==> src/rtl/insn_buffer_if.sv <==
// Fetch-to-decode handshake bundle for insn_buffer: N-lane enqueue group in,
// N-lane head group out. Entry lanes are packed lane 0 in the low bits.
interface insn_buffer_if #(
  parameter int unsigned N     = 2,
  parameter int unsigned DEPTH = 8
);
  localparam int unsigned ENTRY_W = 129;
  localparam int unsigned CNT_W   = $clog2(DEPTH + 1);

  logic [N-1:0]         in_valid;
  logic [N*ENTRY_W-1:0] in_entries;
  logic                 in_ready;
  logic [CNT_W-1:0]     free_count;
  logic                 out_ready;
  logic [N-1:0]         out_valid;
  logic [N*ENTRY_W-1:0] out_entries;

  // Fetch/decode side
  modport master (
    output in_valid, in_entries, out_ready,
    input  in_ready, free_count, out_valid, out_entries
  );

  // Buffer side
  modport slave (
    input  in_valid, in_entries, out_ready,
    output in_ready, free_count, out_valid, out_entries
  );
endinterface

==> src/rtl/insn_buffer.sv <==
// Superscalar instruction buffer: circular FIFO taking up to N fetched
// instructions per cycle and presenting up to N in program order to decode.
// Optional same-cycle empty-buffer bypass is enabled by defining IB_BYPASS_EN.
module insn_buffer #(
  parameter int unsigned N     = 2,
  parameter int unsigned DEPTH = 8
) (
  input  logic          clock_i,
  input  logic          reset_i,
  input  logic          squash_i,
  insn_buffer_if.slave  ib
);

  localparam int unsigned ENTRY_W = 129;
  localparam int unsigned PTR_W   = $clog2(DEPTH);
  localparam int unsigned CNT_W   = $clog2(DEPTH + 1);

  typedef struct packed {
    logic [31:0] inst;
    logic [31:0] pc;
    logic [31:0] npc;
    logic        predict_taken;
    logic [31:0] predict_target;
  } ib_entry_t;

  ib_entry_t          mem_q [DEPTH];
  logic [PTR_W-1:0]   head_q, head_d;
  logic [PTR_W-1:0]   tail_q, tail_d;
  logic [CNT_W-1:0]   count_q, count_d;

  logic [CNT_W-1:0]   free_c;
  logic               in_ready_c;
  logic               byp_c;
  logic               run_c;
  logic [N-1:0]       lead_mask_c;
  logic [CNT_W-1:0]   enq_cnt_c;
  logic [CNT_W-1:0]   deq_cnt_c;
  ib_entry_t          in_lane_c [N];
  logic [N-1:0]       wr_en_c;
  logic [PTR_W-1:0]   wr_idx_c [N];
  logic [N-1:0]       out_valid_c;
  logic [N*ENTRY_W-1:0] out_entries_c;

  // Space check is purely a function of registered occupancy
  always_comb begin
    free_c     = CNT_W'(DEPTH) - count_q;
    in_ready_c = (free_c >= CNT_W'(N));
  end

  assign ib.free_count = free_c;
  assign ib.in_ready   = in_ready_c;

`ifdef IB_BYPASS_EN
  // Empty buffer with a consuming decoder hands the fetch group straight through
  assign byp_c = (count_q == '0) && in_ready_c && ib.out_ready && !squash_i && !reset_i;
`else
  assign byp_c = 1'b0;
`endif

  // Lanes behind the first invalid lane are dropped to keep program order contiguous
  always_comb begin
    lead_mask_c = '0;
    run_c       = 1'b1;
    for (int i = 0; i < N; i++) begin
      run_c          = run_c & ib.in_valid[i];
      lead_mask_c[i] = run_c;
    end
  end

  always_comb begin
    enq_cnt_c = '0;
    for (int i = 0; i < N; i++) begin
      enq_cnt_c = enq_cnt_c + CNT_W'(lead_mask_c[i]);
    end
    if (!in_ready_c || byp_c) begin
      enq_cnt_c = '0;
    end
  end

  always_comb begin
    deq_cnt_c = '0;
    if (ib.out_ready) begin
      deq_cnt_c = (count_q < CNT_W'(N)) ? count_q : CNT_W'(N);
    end
  end

  // Pointers wrap for free because DEPTH is a power of two
  always_comb begin
    head_d  = head_q + PTR_W'(deq_cnt_c);
    tail_d  = tail_q + PTR_W'(enq_cnt_c);
    count_d = count_q + enq_cnt_c - deq_cnt_c;
  end

  always_ff @(posedge clock_i) begin
    if (reset_i || squash_i) begin
      head_q  <= '0;
      tail_q  <= '0;
      count_q <= '0;
    end else begin
      head_q  <= head_d;
      tail_q  <= tail_d;
      count_q <= count_d;
    end
  end

  always_comb begin
    for (int i = 0; i < N; i++) begin
      in_lane_c[i] = ib_entry_t'(ib.in_entries[i*ENTRY_W +: ENTRY_W]);
      wr_en_c[i]   = (CNT_W'(i) < enq_cnt_c) && !reset_i && !squash_i;
      wr_idx_c[i]  = tail_q + PTR_W'(i);
    end
  end

  // Storage is not reset; readout is gated by occupancy
  always_ff @(posedge clock_i) begin
    for (int i = 0; i < N; i++) begin
      if (wr_en_c[i]) begin
        mem_q[wr_idx_c[i]] <= in_lane_c[i];
      end
    end
  end

  always_comb begin
    out_valid_c   = '0;
    out_entries_c = '0;
    for (int i = 0; i < N; i++) begin
      if (count_q > CNT_W'(i)) begin
        out_valid_c[i]                        = 1'b1;
        out_entries_c[i*ENTRY_W +: ENTRY_W]   = mem_q[head_q + PTR_W'(i)];
      end
    end
    if (byp_c) begin
      out_valid_c = lead_mask_c;
      for (int i = 0; i < N; i++) begin
        if (lead_mask_c[i]) begin
          out_entries_c[i*ENTRY_W +: ENTRY_W] = ib.in_entries[i*ENTRY_W +: ENTRY_W];
        end
      end
    end
  end

  assign ib.out_valid   = out_valid_c;
  assign ib.out_entries = out_entries_c;

  a_count_bound: assert property (@(posedge clock_i) disable iff (reset_i)
    count_q <= CNT_W'(DEPTH));

endmodule

==> src/flat_wrapper.sv <==
// flat-port wrapper written by rule: the top's interface ports become plain ports
module insn_buffer_flat 
#(
  parameter int unsigned N     = 2,
  parameter int unsigned DEPTH = 8
)
  (clock_i, reset_i, squash_i, ib_in_valid, ib_in_entries, ib_out_ready, ib_in_ready, ib_free_count, ib_out_valid, ib_out_entries);
  insn_buffer_if #(.N(N), .DEPTH(DEPTH)) ib_i ();
  input  logic clock_i;
  input  logic reset_i;
  input  logic squash_i;
  input wire logic [$bits(ib_i.in_valid)-1:0] ib_in_valid;
  input wire logic [$bits(ib_i.in_entries)-1:0] ib_in_entries;
  input wire logic [$bits(ib_i.out_ready)-1:0] ib_out_ready;
  output wire logic [$bits(ib_i.in_ready)-1:0] ib_in_ready;
  output wire logic [$bits(ib_i.free_count)-1:0] ib_free_count;
  output wire logic [$bits(ib_i.out_valid)-1:0] ib_out_valid;
  output wire logic [$bits(ib_i.out_entries)-1:0] ib_out_entries;
  assign ib_i.in_valid = ib_in_valid;
  assign ib_i.in_entries = ib_in_entries;
  assign ib_i.out_ready = ib_out_ready;
  assign ib_in_ready = ib_i.in_ready;
  assign ib_free_count = ib_i.free_count;
  assign ib_out_valid = ib_i.out_valid;
  assign ib_out_entries = ib_i.out_entries;
  insn_buffer #(.N(N), .DEPTH(DEPTH)) u_core (.clock_i(clock_i), .reset_i(reset_i), .squash_i(squash_i), .ib(ib_i));
endmodule
==> config.mk <==
export PLATFORM = asap7
export DESIGN_NAME = insn_buffer_flat
export DESIGN_NICKNAME = d
export VERILOG_FILES = /design/src/rtl/insn_buffer_if.sv /design/src/rtl/insn_buffer.sv /design/src/flat_wrapper.sv
export SDC_FILE = /design/constraint.sdc
export NUM_CORES = 2
export LEC_CHECK = 0
export BUFFER_PORTS_ARGS = -buffer_cell BUFx2_ASAP7_75t_R
export CAP_MARGIN = 20
export CORE_UTILIZATION = 25
export CORNER = TC
export CTS_CLUSTER_DIAMETER = 40
export CTS_CLUSTER_SIZE = 8
export DETAILED_ROUTE_END_ITERATION = 6
export RECOVER_POWER = 25
export REMOVE_ABC_BUFFERS = 1
export SETUP_SLACK_MARGIN = 50.0
export SYNTH_ARGS = -nofsm -noshare
export SYNTH_HDL_FRONTEND = slang
export SYNTH_SLANG_ARGS = --single-unit
==> constraint.sdc <==
# times in ps, capacitances in fF
create_clock -name clock_i -period 980 [get_ports clock_i]
set_input_delay 49 -clock clock_i [delete_from_list [all_inputs] [get_ports clock_i]]
set_output_delay 49 -clock clock_i [all_outputs]
set_load 5 [all_outputs]
==> metrics.md <==
| Metric | Value |
|---|---|
| Run status | `complete, but fails checks` |
| Violations in the final reports | `capacitance limit, slew limit` |
| Io pins | `529` |
| Clock skew after layout | `12.07 ps` |
| Most area-hungry cell type in the Yosys netlist | `DFFHQNx1_ASAP7_75t_R` |
| Maximum achievable frequency | `1110 MHz` |
| Antenna-violating nets left | `0` |
| Critical path cell sequence | `INVx1 -> OA31x2 -> AND5x1 -> BUFx2 -> BUFx2 -> AO33x2 -> BUFx2 -> AO21x1 -> BUFx2` |
| Switching fraction of total power | `28.74%` |
| Insertion delay to the later sink of the worst-skew pair | `119 ps` |
| Slowest library cell on the worst path | `BUFx2_ASAP7_75t_R` |
| Number of global-route vias before repair | `77,160` |
| Setup Crit Path Kind | `reg -> reg` |
| Slack of the critical path | `78.94 ps` |
| Final setup violation count | `0` |
| Unrepaired setup endpoints after global routing | `false` |
| Pin count of the biggest net entering global routing | `145` |
| Clock tree root buffer cell | `BUFx16f_ASAP7_75t_R` |
| CTS tree | `built` |
| Top delay family on crit path | `buffers and inverters` |
| Half-perimeter wire length after detailed placement | `18.28 mm` |
| Growth of design area from synthesis to finish | `14.28%` |
| Fraction of post-synthesis cell area in the top cell type by area | `33.01%` |
| Core box area | `3668 um^2` |
| Area of combinational cells with multiple inputs | `498.2 um^2` |
| Class of the tightest hold or removal check | `in -> reg` |
| Data arrival time of the worst path | `1002 ps` |
| Clock sink total | `1,042` |
| Power share of the combinational group | `26.9%` |
| Ant diodes | `0` |
| Final Hold Fails | `0` |
| Cell count after synthesis | `7,566` |
| Transition time of the tightest slew-check pin | `723.6 ps` |
| Power per unit of standard cell area | `5071 nW/um^2` |
| First-pass GRT wire length | `47.63 mm` |
| Final-layout fill cell count | `15,770` |
| Buf/Inv on CP | `5` |
| Minimum clock period after layout | `901.1 ps` |
| Clock share of power | `40.3%` |
| Initial standard-cell utilization of the core | `25.10%` |
| Crit path max fanout | `85` |
| Switching power summed over all nets | `1.533 mW` |
| Netlist area before placement | `920.6 um^2` |
| Port Buffer Count | `528` |
| Clock-pin slew of the registers on the worst-case setup and hold paths | `12 ps` |
| Worst relative slew slack | `-126.1%` |
| Post-place setup slack | `362.1 ps` |
| Cell Int Power | `3.800 mW` |
| Required time of the critical path | `1081 ps` |
| Total via count after detailed routing | `87,510` |
| Maximum root-to-sink buffer count | `4` |
| Overall die area | `3929 um^2` |
| Synth warn | `1` |
| Number of buffers inserted during clock tree synthesis | `152` |
| Period utilisation layout | `91.94%` |
| Number of different library cells in the post-synthesis netlist | `34` |
| First-iteration detailed-routing DRC count | `3,484` |
| Die boundary width | `62.68 um` |
| Setup repair bufs after CTS | `0` |
| Setup Total Neg Slack | `0 ps` |
| GR Overflow Total | `0` |
| VDD IR-drop max | `0.001771 V` |
| Wire length per cell | `3.754 um` |
| Most common library cell in the layout ignoring fill and taps | `BUFx2_ASAP7_75t_R` |
| Max-cap violations | `1` |
| Element type at the critical path end | `flop` |
| DRC violations left | `0` |
| First drt pass iteration count | `5` |
| Portion of total power attributed to sequential cells | `32.8%` |
| Pins Over Slew Limit | `630` |
| Overall power consumption | `5.334 mW` |
| Die Ht | `62.68 um` |
| Synth Area per Inst | `0.1217 um^2` |
| CP startpoint kind | `flop` |
| H-tree level count | `4` |
| Post-layout nets | `8,536` |
| Tot GR Track Use | `9.743%` |
| Share of layout cells above drive strength 1 | `42.38%` |
| Ratio of routed vias to standard cells | `9.761` |
| Commonest non-fill, non-tap cells in the layout | `BUFx2_ASAP7_75t_R (1,383), AO21x1_ASAP7_75t_R (1,319), INVx1_ASAP7_75t_R (1,043)` |
| Cell area after placement | `924.8 um^2` |
| Longest individual stage delay on the worst path | `177 ps` |
| LEAKAGE | `1087 nW` |
| Routability cong. | `0.5500` |
| Register area share after synthesis | `33.01%` |
| Most numerous cell on the critical path | `BUFx2_ASAP7_75t_R` |
| Area occupied by registers | `303.9 um^2` |
| Fin area | `1052 um^2` |
| Leading post-synthesis cells by cell area | `DFFHQNx1_ASAP7_75t_R (33%), AO33x2_ASAP7_75t_R (16%), AO21x1_ASAP7_75t_R (13%)` |
| Number of placement rows | `224` |
| Gates resized, CTS repair | `0` |
| Final wirelength | `33.65 mm` |
| Total of flip-flops plus latches after synthesis | `1,042` |
[metrics by stage]
stage | std cells | utilization [%] | hold WS, ps
2_1_floorplan | 6626 | - | 63.45
3_3_place_gp | 7971 | 25.19 | 64.68
3_5_place_dp | 7973 | 25.21 | 64.51
4_1_cts | 8961 | 28.69 | 0.2390
5_1_grt | 8965 | 28.68 | 11.72
6_report | 8965 | 28.68 | 22.12
[worst paths after layout]
| path | start | end | slack, ps | cells past startpoint |
|---|---|---|---|---|
| max | u_core.count_q[3] | u_core.mem_q[5][23] | 79 | 9 |
| min | ib_in_valid[1] | u_core.tail_q[0] | 22 | 5 |
| max reg2reg | u_core.count_q[3] | u_core.mem_q[5][23] | 79 | 9 |
| min reg2reg | u_core.mem_q[1][90] | u_core.mem_q[1][90] | 65 | 2 |
[repair_timing]
item | CTS | global route
hold endpoints to repair | 1042 | 0
hold buffers | 812 | 0
endpoints found under the setup margin | 0 | 0
[registers in the layout, summed over array words and instances, names as in the netlist]
register        count
u_core.head_q       3
u_core.tail_q       3
u_core.count_q      4
u_core.mem_q     1032
[cells by family (layout without fill, tap and decap cells)]
kind of cell               Yosys count  count (layout)  synth area share, %
adders and majority gates            3               3              0.06652
AOI/OAI and AO/OA                 3453            3453                43.68
xor gates and xnor gates             9               9               0.1568
and+or+nand+nor                   1073            1073                10.26
DFF                               1042            1042                33.01
buffers and inverters             1986            2711                12.83
[worst register-to-register path: stages, from the launching register on]
cell	delay (ps)
DFFHQNx1_ASAP7_75t_R	73
INVx1_ASAP7_75t_R	36
OA31x2_ASAP7_75t_R	47
AND5x1_ASAP7_75t_R	166
BUFx2_ASAP7_75t_R	198
BUFx2_ASAP7_75t_R	221
AO33x2_ASAP7_75t_R	88
BUFx2_ASAP7_75t_R	21
AO21x1_ASAP7_75t_R	14
BUFx2_ASAP7_75t_R	18
[power groups by stage]
stage	logic [mW]	registers (mW)	clock network (mW)
after global routing	1.50	1.76	2.21
after CTS	1.42	1.75	2.15
final	1.44	1.75	2.15
after global placement	1.35	1.78	0
after detailed placement	1.36	1.78	0
after floorplan	1.34	1.80	0
[per-layer routing]
| layer | up-vias | routed length [um] | GRT usage [%] | part of all wire (%) |
|---|---|---|---|---|
| M1 | 29950 | - | - | - |
| M6 | 2 | 8 | 0 | 0.024 |
| M2 | 45900 | 10910 | 22.82 | 32 |
| M7 | - | 2 | 0 | 0.0059 |
| M5 | 14 | 1098 | 1.722 | 3.3 |
| M3 | 10450 | 15670 | 19.61 | 47 |
| M4 | 1195 | 5963 | 3.195 | 18 |
[Yosys cell counts]
cell,number
AND3x1_ASAP7_75t_R,185
XNOR2x2_ASAP7_75t_R,7
BUFx6f_ASAP7_75t_R,9
OA31x2_ASAP7_75t_R,1
AND5x1_ASAP7_75t_R,1
OAI21x1_ASAP7_75t_R,188
FAx1_ASAP7_75t_R,3
DFFHQNx1_ASAP7_75t_R,1042
OR3x1_ASAP7_75t_R,134
AO33x2_ASAP7_75t_R,1032
XOR2x2_ASAP7_75t_R,2
AO222x2_ASAP7_75t_R,9
AO21x1_ASAP7_75t_R,1319
INVx1_ASAP7_75t_R,1046
AOI22x1_ASAP7_75t_R,65
AO22x1_ASAP7_75t_R,248
OA21x2_ASAP7_75t_R,6
OR2x2_ASAP7_75t_R,126
NOR2x1_ASAP7_75t_R,139
AND4x1_ASAP7_75t_R,4
OA22x2_ASAP7_75t_R,56
BUFx3_ASAP7_75t_R,63
BUFx2_ASAP7_75t_R,852
OA211x2_ASAP7_75t_R,527
AND2x2_ASAP7_75t_R,78
OR4x1_ASAP7_75t_R,1
AO32x1_ASAP7_75t_R,1
BUFx12f_ASAP7_75t_R,11
NAND2x1_ASAP7_75t_R,401
BUFx4f_ASAP7_75t_R,5
NOR3x1_ASAP7_75t_R,1
AND5x2_ASAP7_75t_R,2
AOI21x1_ASAP7_75t_R,1
AND3x2_ASAP7_75t_R,1
[final cells by class]
cell class,instances,share of cell area (%)
multi-input cells,4538,47.36
flip-flops and latches,1042,28.89
repair buffers,1489,11.02
clock buffers,167,6.270
inverters,1046,4.361
well taps,674,1.868
clock inverters,9,0.2370
No activity file was read; power rests on OpenSTA's default activity.
